--- src/rtl/ifu_pkg.sv ---
// rtl/ifu_pkg.sv - shared types, constants and redirect-target helpers for the fetch unit
package ifu_pkg;

  // Widest PC the queue stores; narrower ADDR_W builds zero-extend into it.
  localparam int IFU_PC_W = 32;

  localparam logic [IFU_PC_W-1:0] PC_STEP = 32'd4;

  typedef struct packed {
    logic [IFU_PC_W-1:0] pc;
    logic [31:0]         instr;
  } fetch_entry_t;

  // Jump target: register target or {upper PC bits, 26-bit index, 00}; always word aligned.
  function automatic logic [IFU_PC_W-1:0] jump_target(
    input logic                sel,
    input logic [IFU_PC_W-1:0] jreg,
    input logic [IFU_PC_W-1:0] redir,
    input logic [25:0]         idx
  );
    logic [IFU_PC_W-1:0] t;
    t = sel ? jreg : {redir[IFU_PC_W-1:28], idx, 2'b00};
    t[1:0] = 2'b00;
    return t;
  endfunction

  // Branch target: PC+4 of the branch plus the word offset, wrapping at the PC width.
  function automatic logic [IFU_PC_W-1:0] branch_target(
    input logic [IFU_PC_W-1:0] redir,
    input logic [31:0]         offset
  );
    logic [IFU_PC_W-1:0] t;
    t = redir + (offset << 2);
    t[1:0] = 2'b00;
    return t;
  endfunction

  // Saturating 32-bit accumulate used by the event counters.
  function automatic logic [31:0] sat_add32(input logic [31:0] a, input logic [31:0] inc);
    logic [32:0] s;
    s = {1'b0, a} + {1'b0, inc};
    return s[32] ? '1 : s[31:0];
  endfunction

endpackage

--- src/rtl/ifu_fifo.sv ---
// rtl/ifu_fifo.sv - DEPTH-entry synchronous queue of fetch entries with priority flush
module ifu_fifo
  import ifu_pkg::*;
#(
  parameter int DEPTH = 4
) (
  input  logic                   clk_i,
  input  logic                   reset_i,
  input  logic                   flush_i,
  input  logic                   push_i,
  input  fetch_entry_t           data_i,
  input  logic                   pop_i,
  output fetch_entry_t           data_o,
  output logic [$clog2(DEPTH):0] count_o,
  output logic                   full_o,
  output logic                   empty_o
);

  localparam int PTR_W = $clog2(DEPTH);
  localparam int CNT_W = PTR_W + 1;
  localparam logic [CNT_W-1:0] DEPTH_C = CNT_W'(DEPTH);

  fetch_entry_t     mem_q [DEPTH];
  logic [PTR_W-1:0] wr_ptr_q, wr_ptr_d;
  logic [PTR_W-1:0] rd_ptr_q, rd_ptr_d;
  logic [CNT_W-1:0] count_q, count_d;
  logic             do_push, do_pop;

  assign empty_o = (count_q == '0);
  assign full_o  = (count_q == DEPTH_C);
  assign count_o = count_q;
  assign data_o  = mem_q[rd_ptr_q];

  // A pop frees a slot in the same cycle, so push into a full queue is allowed alongside it.
  assign do_pop  = pop_i & ~empty_o;
  assign do_push = push_i & (~full_o | do_pop);

  // Next pointers and occupancy; flush empties the queue and overrides push and pop.
  always_comb begin
    wr_ptr_d = wr_ptr_q;
    rd_ptr_d = rd_ptr_q;
    count_d  = count_q;
    if (flush_i) begin
      wr_ptr_d = '0;
      rd_ptr_d = '0;
      count_d  = '0;
    end else begin
      if (do_push) wr_ptr_d = wr_ptr_q + PTR_W'(1);
      if (do_pop)  rd_ptr_d = rd_ptr_q + PTR_W'(1);
      case ({do_push, do_pop})
        2'b10:   count_d = count_q + CNT_W'(1);
        2'b01:   count_d = count_q - CNT_W'(1);
        default: count_d = count_q;
      endcase
    end
  end

  // Pointer and occupancy registers.
  always_ff @(posedge clk_i) begin
    if (reset_i) begin
      wr_ptr_q <= '0;
      rd_ptr_q <= '0;
      count_q  <= '0;
    end else begin
      wr_ptr_q <= wr_ptr_d;
      rd_ptr_q <= rd_ptr_d;
      count_q  <= count_d;
    end
  end

  // Entry storage; contents are only looked at while the queue is non-empty, so no reset.
  always_ff @(posedge clk_i) begin
    if (do_push && !flush_i && !reset_i) begin
      mem_q[wr_ptr_q] <= data_i;
    end
  end

endmodule

--- src/rtl/fetch_queue_unit.sv ---
// rtl/fetch_queue_unit.sv - decoupled instruction fetch front end; IFU_PERF_CNT_EN adds event counters
module fetch_queue_unit
  import ifu_pkg::*;
#(
  parameter int                ADDR_W   = 32,
  parameter int                DEPTH    = 4,
  parameter logic [ADDR_W-1:0] RESET_PC = '0
) (
  input  logic              Clk,
  input  logic              Reset,
  output logic              imem_req,
  output logic [ADDR_W-1:0] imem_addr,
  input  logic              imem_ready,
  input  logic              imem_rvalid,
  input  logic [31:0]       imem_rdata,
  output logic [31:0]       Instruction,
  output logic [ADDR_W-1:0] InstrPC,
  output logic [ADDR_W-1:0] NextInstruct,
  output logic              InstrValid,
  input  logic              InstrReady,
  input  logic              Branch,
  input  logic [31:0]       InstructOffset,
  input  logic              Jump,
  input  logic              JumpSel,
  input  logic [25:0]       JumpInstruction,
  input  logic [ADDR_W-1:0] JumpRegister,
  input  logic [ADDR_W-1:0] RedirPC
`ifdef IFU_PERF_CNT_EN
  ,
  output logic [31:0]       perf_fetched,
  output logic [31:0]       perf_squashed,
  output logic [31:0]       perf_stall
`endif
);

  localparam int CNT_W = $clog2(DEPTH) + 1;
  localparam logic [CNT_W-1:0]  DEPTH_C = CNT_W'(DEPTH);
  localparam logic [ADDR_W-1:0] STEP    = PC_STEP[ADDR_W-1:0];

  logic [ADDR_W-1:0] fetch_pc_q, fetch_pc_d;
  logic [ADDR_W-1:0] resp_pc_q, resp_pc_d;
  logic [CNT_W-1:0]  outstanding_q, outstanding_d;
  logic [CNT_W-1:0]  drop_cnt_q, drop_cnt_d;
  logic [CNT_W-1:0]  fifo_count;
  logic [CNT_W-1:0]  inflight;
  logic              fifo_full, fifo_empty;
  fetch_entry_t      push_entry, head_entry;
  logic              redirect, accept, push, pop, drop_rsp;
  logic [IFU_PC_W-1:0] jump_tgt, branch_tgt;
  logic [ADDR_W-1:0] target;

  // Redirect target: jump has priority over branch.
  assign redirect   = Jump | Branch;
  assign jump_tgt   = jump_target(JumpSel, IFU_PC_W'(JumpRegister), IFU_PC_W'(RedirPC),
                                  JumpInstruction);
  assign branch_tgt = branch_target(IFU_PC_W'(RedirPC), InstructOffset);
  assign target     = Jump ? ADDR_W'(jump_tgt) : ADDR_W'(branch_tgt);

  // Credit: queued plus in-flight words never exceed DEPTH, so every response has a slot.
  // The full term is implied by the credit sum and only keeps the request low defensively.
  assign inflight  = outstanding_q + fifo_count;
  assign imem_req  = ~Reset & ~redirect & ~fifo_full & (inflight < DEPTH_C);
  assign imem_addr = fetch_pc_q;
  assign accept    = imem_req & imem_ready;

  // Responses belonging to squashed requests are discarded, including one arriving
  // in the redirect cycle itself.
  assign drop_rsp = imem_rvalid & (redirect | (drop_cnt_q != '0));
  assign push     = imem_rvalid & ~drop_rsp;

  assign push_entry.pc    = IFU_PC_W'(resp_pc_q);
  assign push_entry.instr = imem_rdata;

  // Head presentation; a redirect hides the head so decode cannot consume a squashed word.
  assign InstrValid   = ~Reset & ~redirect & ~fifo_empty;
  assign pop          = InstrValid & InstrReady;
  assign Instruction  = fifo_empty ? '0 : head_entry.instr;
  assign InstrPC      = fifo_empty ? '0 : head_entry.pc[ADDR_W-1:0];
  assign NextInstruct = InstrPC + STEP;

  ifu_fifo #(
    .DEPTH (DEPTH)
  ) u_fifo (
    .clk_i   (Clk),
    .reset_i (Reset),
    .flush_i (redirect),
    .push_i  (push),
    .data_i  (push_entry),
    .pop_i   (pop),
    .data_o  (head_entry),
    .count_o (fifo_count),
    .full_o  (fifo_full),
    .empty_o (fifo_empty)
  );

  // Fetch address, PC of the oldest live request, and outstanding/drop bookkeeping.
  always_comb begin
    fetch_pc_d    = fetch_pc_q;
    resp_pc_d     = resp_pc_q;
    outstanding_d = outstanding_q + CNT_W'(accept) - CNT_W'(imem_rvalid);
    drop_cnt_d    = drop_cnt_q;
    if (redirect) begin
      // Everything still in flight after this cycle is stale, whatever drop_cnt held.
      fetch_pc_d = target;
      resp_pc_d  = target;
      drop_cnt_d = outstanding_q - CNT_W'(imem_rvalid);
    end else begin
      if (accept) fetch_pc_d = fetch_pc_q + STEP;
      if (push)   resp_pc_d  = resp_pc_q + STEP;
      if (imem_rvalid && (drop_cnt_q != '0)) drop_cnt_d = drop_cnt_q - CNT_W'(1);
    end
  end

  // Fetch state registers; reset overrides redirect and all other events.
  always_ff @(posedge Clk) begin
    if (Reset) begin
      fetch_pc_q    <= RESET_PC;
      resp_pc_q     <= RESET_PC;
      outstanding_q <= '0;
      drop_cnt_q    <= '0;
    end else begin
      fetch_pc_q    <= fetch_pc_d;
      resp_pc_q     <= resp_pc_d;
      outstanding_q <= outstanding_d;
      drop_cnt_q    <= drop_cnt_d;
    end
  end

`ifdef IFU_PERF_CNT_EN
  logic [31:0]      perf_fetched_q, perf_squashed_q, perf_stall_q;
  logic [CNT_W-1:0] squash_inc;

  // Squashed words this cycle: flushed queue entries plus a discarded response.
  assign squash_inc = (redirect ? fifo_count : '0) + CNT_W'(drop_rsp);

  // Saturating event counters.
  always_ff @(posedge Clk) begin
    if (Reset) begin
      perf_fetched_q  <= '0;
      perf_squashed_q <= '0;
      perf_stall_q    <= '0;
    end else begin
      perf_fetched_q  <= sat_add32(perf_fetched_q, 32'(pop));
      perf_squashed_q <= sat_add32(perf_squashed_q, 32'(squash_inc));
      perf_stall_q    <= sat_add32(perf_stall_q, 32'(InstrReady & ~InstrValid));
    end
  end

  assign perf_fetched  = perf_fetched_q;
  assign perf_squashed = perf_squashed_q;
  assign perf_stall    = perf_stall_q;
`endif

endmodule
--- config.mk ---
export PLATFORM = ihp-sg13g2
export DESIGN_NAME = fetch_queue_unit
export DESIGN_NICKNAME = d
export VERILOG_FILES = /design/src/rtl/ifu_pkg.sv /design/src/rtl/ifu_fifo.sv /design/src/rtl/fetch_queue_unit.sv
export SDC_FILE = /design/constraint.sdc
export NUM_CORES = 1
export LEC_CHECK = 0
export BUFFER_PORTS_ARGS = -buffer_cell sg13g2_buf_2
export CORE_AREA = 24 24 247 305
export DETAILED_ROUTE_END_ITERATION = 10
export DIE_AREA = 0 0 271 329
export GPL_TIMING_DRIVEN = 0
export PLACE_DENSITY = 0.86
export SLEW_MARGIN = 20
export SYNTH_ARGS = -nofsm -noshare
export SYNTH_HDL_FRONTEND = slang
export SYNTH_SLANG_ARGS = --single-unit
--- constraint.sdc ---
create_clock -name Clk -period 3.19 [get_ports Clk]
set_clock_uncertainty 0.15 [all_clocks]
set_input_delay 0.638 -clock Clk [delete_from_list [all_inputs] [get_ports Clk]]
set_output_delay 0.638 -clock Clk [all_outputs]
set_load 0.03 [all_outputs]
# Word level (Yosys, flattened, before mapping)
# Memories as Yosys holds them, arrays and structs flattened. A register that Yosys moved wholly into a read port is not among the register bits.
# Index checks and enable logic that the tools add are counted.
# op_classes
addsub,13
n_reduce_logical,12
mux,15
n_lt_le_gt_ge,1
bitwise_logic,18
n_eq_ne,3
# ops
operator,count
32-bit 2-to-1 mux,8
"32-bit by 3-bit adder with 32-bit output, second input constant",3
32-bit adder,1
1-bit bitwise AND,10
2-bit nonzero test,4
3-bit 2-to-1 mux,2
3-bit case mux with 2 select lines,1
3-bit by 1-bit subtractor with 3-bit output,2
"3-bit by 1-bit subtractor with 3-bit output, second input constant",2
1-bit NOT,5
"2-bit by 1-bit adder with 2-bit output, second input constant",2
2-bit 2-to-1 mux,2
3-bit by 1-bit adder with 3-bit output,1
"3-bit by 1-bit adder with 3-bit output, second input constant",1
3-bit adder,1
"3-bit equality test, second input constant",1
1-bit logical AND,3
3-bit logical NOT,1
"3-bit < comparator, second input constant",1
1-bit bitwise OR,3
3-bit nonzero test,1
"2-bit by 1-bit equality test with 1-bit output, second input constant",1
"2-bit equality test, second input constant",1
1-bit logical NOT,2
2 further kinds,3
# totals
wordCells,70
mem_bits_rw,256
inputBits,162
memories,1
register_bits,77
# memory_table
name,depth,word_bits,read_ports,rd_clocked_by_memory_dff,wr,line,source
u_fifo.mem_q,4,64,1,1,1,ifu_fifo.sv:23,fetch_entry_t mem_q [DEPTH];

# Depth between registers and ports, before layout
# Gate-level depths: netlist of run 1.
# depth
depth_word,12
mapped_depth,19
ltp_nobuf,12

# Cells and area by module
# From an unflattened synthesis of run 1, not the netlist that was laid out.
# unflattened
hier_cells,1724
hier_area_um2,34311.4
# by_module_without_submodules
module,area_per_inst_um2,instances,cells_each
ifu_fifo,21538.7,1,682
fetch_queue_unit,12772.7,1,1042

# Worst setup path after synthesis of run 1
# Ideal clock, no wire load.
# synth_path
kind,reg2out
startpoint,register (tool-made name)
endpoint,output NextInstruct[31]
path_buffers,4
required_time_ns,2.402
slack_ns,0.103
stages_incl_launch_ff,16
arrival_time_ns,2.299
cell_sequence,dfrbpq_1 > buf_16 > mux4_1 > buf_4 > nand4_1 > nor3_2 > and4_1 > buf_8 > nand4_1 > nor2_2 > nand4_1 > nor2_2 > and4_1 > buf_8 > nand4_1 > mux2_1
# synth_rtl
item,line,source
end: declaration,fetch_queue_unit.sv:18,"output logic [ADDR_W-1:0] NextInstruct,"

==> results of run 1 <==
==> through the flow <==
| step | instance area [µm²] | util [%] |
|---|---|---|
| 5_1_grt | 41800 | 68.0 |
| 6_report | 41800 | 68.0 |
| 3_5_place_dp | 38800 | 63.1 |
| 3_3_place_gp | 38200 | 62.1 |
| 4_1_cts | 41700 | 67.8 |
| 2_1_floorplan | 36000 | - |
==> cell families after synthesis <==
logic type                Yosys count
and+or+nand+nor                   476
muxes                             328
DFF                               323
buffers and inverters             286
AOI/OAI and AO/OA                 274
xor gates and xnor gates          105
other                               2
==> flip-flops by register name, indices dropped and copies added, names as in the netlist, named ones only <==
signal / flops
drop_cnt_q: 3
imem_addr: 30
outstanding_q: 3
resp_pc_q: 30
u_fifo.count_o: 3
u_fifo.mem_q: 248
u_fifo.rd_ptr_q: 2
u_fifo.wr_ptr_q: 2
==> cells in the mapped netlist, drive strengths merged (11+ instances only) <==
library cell / instances
dfrbpq: 323
mux2: 266
buf: 216
o21ai: 112
nand2: 106
a21oi: 100
nor2: 99
and2: 72
xnor2: 72
inv: 70
mux4: 62
nand3: 45
nor3: 43
xor2: 33
a221oi: 28
nand2b: 26
a21o: 20
nand4: 17
nor2b: 15
a22oi: 14
or2: 11
==> power groups by stage <==
stage | clock network (W) | logic [W] | registers, W
floorplan | 0 | 0.000812 | 0.00603
global placement | 0 | 0.00109 | 0.00603
detailed placement | 0 | 0.00116 | 0.00605
CTS | 0.00365 | 0.00119 | 0.00601
global route | 0.00379 | 0.00132 | 0.00603
finish | 0.00365 | 0.00122 | 0.00602
==> timing repair <==
action	CTS	global route
hold buffers	0	0
endpoints found under the setup margin	63	50
pin swaps	9	10
setup buffers	49	13
resized for setup	43	28
==> cell type report <==
| type | count | area share, % |
|---|---|---|
| Sequential cell | 323 | 37.9 |
| Multi-Input combinational cell | 1183 | 37.5 |
| Timing Repair Buffer | 368 | 8.01 |
| Clock buffer | 58 | 5.83 |
| Tie cell | 329 | 5.71 |
| Buffer | 213 | 4.17 |
| Inverter | 70 | 0.916 |
==> routing by layer <==
| metal | track usage [%] | share of wire, % |
|---|---|---|
| Metal5 | 0 | 0.0023 |
| Metal4 | 1.73 | 8.6 |
| Metal3 | 16.9 | 40 |
| Metal2 | 31.8 | 52 |
==> worst max-delay path: cells and delay by family (launching register included) <==
| family | cells | cell delay (ps) |
|---|---|---|
| and+or+nand+nor | 10 | 1250 |
| buffers and inverters | 6 | 580 |
| muxes | 1 | 210 |
| DFF | 1 | 200 |
| xor gates and xnor gates | 1 | 140 |
==> layout by cell type, fill, tap and decap left out, types with 2 or more instances in the layout <==
cell type and n:
tiehi 323, nor3_2 4, nor4_1 9, a21o_1 20, and3_2 2, nand2b_1 26
buf_1 257, nand2_1 99, nor2_2 6, or3_1 6, mux2_1 266, buf_2 294
o21ai_1 112, nand4_1 17, nor2_1 93, tielo 6, a22oi_1 14, xor2_1 33
nand3b_1 3, mux4_1 62, and2_1 72, xnor2_1 72, a21oi_1 100, or4_1 2
buf_8 19, a221oi_1 28, buf_4 19, nor2b_1 15, and3_1 8, and4_2 2
and4_1 8, nor3_1 39, dfrbpq_1 322, or2_1 11, inv_1 69, nand3_1 45
buf_16 50, nand2_2 7
==> final timing paths <==
path,cells after the start,slack [ps],startpoint,to
setup / recovery,18,-320,register,NextInstruct[29]
hold / removal,2,140,u_fifo.mem_q[3][62],u_fifo.mem_q[3][62]
setup reg to reg,18,300,resp_pc_q[4],resp_pc_q[31]
hold reg to reg,2,140,u_fifo.mem_q[3][62],u_fifo.mem_q[3][62]
==> results.cfg, run 1 <==
[synth]
ys_ff_latch = 323
synth_compound_area_share_pct = 8.13
synth_largest_area_cell = dfrbpq_1
postSynthCellCount = 1794
syn-cell-area_mm2 = 0.0336
synth-simple-area-share_pct = 12.4
avgSynthCellArea_um2 = 18.7
ys_seq_area_share_pct = 47.1
yosysWarnings = 1
synth-main-ff-cell = dfrbpq_1
synth_xor_area_share_pct = 4.53
synth_top_cell_area_share_pct = 47.1
synth.distinct_cells = 38
synth_area_leaders = dfrbpq_1 47%, mux2_1 14%, mux4_1 7.0%
synthMuxAreaShare_pct = 21.4
synth_comb_area_leader = multiplexers

[final_layout]
nets = 2700
area_growth_pct = 24.3
layoutNonFillerInstCount = 2544
regArea_mm2 = 0.0158
n_antenna_cell = 0
fillCellCount = 2622
drive_gt1_share_pct = 16.0
multiInputGateArea_mm2 = 0.0157

[cts]
numCtsBuffers = 50
clk_pin_slew_ps = 30
root_buffer = buf_8
cts.sinks = 323
htreeDepth = 3
cts_tree = done
cts_buffer_depth = 3
insertion_delay_ps = 330

[placed_design]
numPortBuffers = 238
dp_cells = 2443
place_congestion = 0.603
pre_cts_slack_ps = -778
dp_hpwl_um = 65200

[grt]
grtUsageTotal_pct = 12.2
antenna_found_initial = 0
grt_pass1_vias = 15926
grt_start_max_net_pins = 9
grt_pass1_wl_um = 123000
grt_overflow = 0

[timing]
fmax_ghz = 0.285
finalSetupTns_ps = -2170
postLayoutSetupSlackWorst_ps = -319
slew_violations = 0
period_minus_slack_ps = 3510
setup_viol = 9
fanout_violations = 0
worstMarginPinSlew_ps = 352
rsz0062_at_grt = true
hold_slack_ps = 139
maxSlewHeadroom_pct = 86.0
hold_violations = 0
min_period_over_period_pct = 110

[setup_path]
path_max_fanout = 7
path_class = register to output port
crit_required_ps = 2400
cp.arrival_ps = 2720
startpoint_type = register
slowest_stage = and4_2
cp-end-kind = output port
path_cells = buf_16 -> mux4_1 -> buf_8 -> nand4_1 -> buf_1 -> nor3_2 -> and4_2 -> nand4_1 -> buf_2 -> nor2_2 -> nand4_1 -> nor2_2 -> buf_8 -> and4_2 -> nand3_1 -> xor2_1 -> nor2_2 -> buf_8
slowest_delay_ps = 220

[detailed_routing]
via_per_inst = 6.34
metal3_length_um = 33700
metal2_length_um = 44100
drc_errors = 0
wl_metal4_um = 7320
routed_wirelength_um = 85100
wl_per_cell_um = 33.5
detail_route.first_pass.iterations = 5
drtIter0Drc = 1105
vias = 16117
antenna_left = 0

[flow_run]
drv_cap = 0

[floorplanning]
die_y_um = 329
rows = 73
core_area_mm2 = 0.0615
boundaryPins = 292
fp.dieW_um = 271
dieArea_mm2 = 0.0892
start_util_pct = 54.7
num_tap_cells = 0

[pwr]
p_total_w = 0.0109
power_switching_w = 0.00199
combPwrFrac_pct = 11.2
intPower_w = 0.00890
switching_share_pct = 18.3
power.leakage_nw = 1550
vdd_drop_max_mv = 15.1
power_density_mw_per_mm2 = 260
clkPwrFrac_pct = 33.5
p_seq_share_pct = 55.3

[run_status]
violations = negative setup slack
outcome = finished, violations left

[hold_path]
hold_class = register to register
No activity file was read; power rests on OpenSTA's default activity.
==> run 2, diff against run 1 <==
--- a/config.mk
+++ b/config.mk
@@ -10,7 +10,8 @@
 export DETAILED_ROUTE_END_ITERATION = 10
 export DIE_AREA = 0 0 271 329
 export GPL_TIMING_DRIVEN = 0
-export PLACE_DENSITY = 0.86
+export HOLD_SLACK_MARGIN = 0.06
+export PLACE_DENSITY = 0.78
 export SLEW_MARGIN = 20
 export SYNTH_ARGS = -nofsm -noshare
 export SYNTH_HDL_FRONTEND = slang
==> run 2 against run 1 <==
Compared with the run above: the flow still finishes with violations (negative setup slack); fmax fell by 1.4%; critical path depth fell by 1; die area unchanged; largest cell class unchanged; setup slack lost 50 ps; sequential power is essentially flat.
==> results.cfg, run 2 (same netlist as run 1, synthesis figures left out) <==
[floorplanning]
start_util_pct = 54.7
num_tap_cells = 0
fp.dieW_um = 271
boundaryPins = 292
rows = 73
dieArea_mm2 = 0.0892
core_area_mm2 = 0.0615
die_y_um = 329

[placed_design]
dp_hpwl_um = 64600
place_congestion = 0.593
numPortBuffers = 238

[cts]
clk_pin_slew_ps = 30
cts_tree = done
numCtsBuffers = 50
htreeDepth = 3
root_buffer = buf_8
insertion_delay_ps = 330
holdBufCountCts = 0
cts_buffer_depth = 3
cts.sinks = 323

[final_layout]
layout_commonest_cell = tiehi
n_antenna_cell = 0
nets = 2709
drive_gt1_share_pct = 16.0
fillCellCount = 2730
mostFrequentLayoutCells = 323 x tiehi, 322 x dfrbpq_1, 285 x buf_2
regMostFlops = u_fifo.mem_q
largest_reg_flops = 248
final_util_pct = 68.3
area_growth_pct = 24.8

[detailed_routing]
drc_errors = 0
antenna_left = 0
routed_wirelength_um = 81200
detail_route.first_pass.iterations = 5
drtIter0Drc = 959
metal2_length_um = 41500
via_per_inst = 6.10
metal3_length_um = 33100
wl_metal4_um = 6570
vias = 15562
wl_per_cell_um = 31.8

[timing]
fmax_ghz = 0.281
min_period_over_period_pct = 112
rsz0062_at_grt = true
fanout_violations = 0
hold_violations = 0
maxSlewHeadroom_pct = 86.0
slew_violations = 0
worstMarginPinSlew_ps = 350
postLayoutSetupSlackWorst_ps = -369
period_minus_slack_ps = 3560
setup_viol = 10
finalSetupTns_ps = -2850

[grt]
grt_overflow = 0
grt_util_metal3_pct = 16.8
grt_pass1_wl_um = 118000
grt_start_max_net_pins = 11
grt_pass1_vias = 15742
grtUsageTotal_pct = 11.6
antenna_found_initial = 0
use_metal2_pct = 29.6
globalRoutemetal4Util_pct = 1.61
grt.busiest_layer = Metal2

[run_status]
outcome = finished, violations left
violations = negative setup slack

[setup_path]
path_max_fanout = 6
cp-end-kind = output port
startpoint_type = register
cp.arrival_ps = 2770
path_class = register to output port
crit_required_ps = 2400

[pwr]
vdd_drop_max_mv = 3.83
power_density_mw_per_mm2 = 258
power.leakage_nw = 1520

[flow_run]
drv_cap = 0

[hold_path]
hold_class = register to register
[run 2: cell type report]
class	count	area, µm²	area share (%)
Timing Repair Buffer	377	3490	8.32
Buffer	213	1750	4.17
Tie cell	329	2390	5.69
Inverter	70	383	0.912
Multi-Input combinational cell	1183	15700	37.4
Sequential cell	323	15800	37.7
Clock buffer	58	2430	5.80
[run 2: power breakdown]
part / internal, W / switching, W
Combinational: 0.000572 / 0.000620
Sequential: 0.00590 / 0.000104
Clock: 0.00242 / 0.00123
[run 2: worst max-delay path, stage by stage, from the launching register on]
cell and delay [ps]:
dfrbpq_2 200, buf_16 90, mux4_1 210, buf_8 80, nand4_1 160, nor3_2 120
buf_1 100, and4_2 180, nand4_1 170, nor2_2 110, nand4_1 170, nor2_2 120
buf_8 100, and4_2 210, nand3_1 110, xor2_1 120, nor2_2 80, buf_8 110
[run 2: worst paths after layout]
kind / cells past startpoint / from / endpoint / slack, ps
setup / recovery: 17 / register / NextInstruct[29] / -370
hold / removal: 2 / u_fifo.mem_q[3][63] / u_fifo.mem_q[3][63] / 140
setup reg to reg: 18 / resp_pc_q[3] / resp_pc_q[31] / 400
hold reg to reg: 2 / u_fifo.mem_q[3][63] / u_fifo.mem_q[3][63] / 140
[run 2: routing by layer]
metal / up-vias / share of wire (%)
Metal5: - / 0.11
Metal4: 16 / 8.1
Metal3: 581 / 41
Metal2: 7250 / 51
Metal1: 7715 / -
[run 2: timing repair]
item,4_1_cts,5_1_grt
gates resized for setup,59,27
pin swaps,10,3
setup buffers,86,5
setup endpoints to repair,64,60
[run 2: through the flow]
stage / std cells / hold slack (ps) / setup slack, ps / cell area [µm²] / power (W)
6_report: 2553 / 135 / -369 / 42000 / 0.0108
4_1_cts: 2571 / 136 / -279 / 42000 / 0.0108
2_1_floorplan: 2121 / 112 / 103 / 36000 / 0.00685
5_1_grt: 2553 / 148 / -594 / 42000 / 0.0111
3_5_place_dp: 2442 / 129 / -832 / 38800 / 0.00720
3_3_place_gp: 2359 / 128 / -387 / 38200 / 0.00712
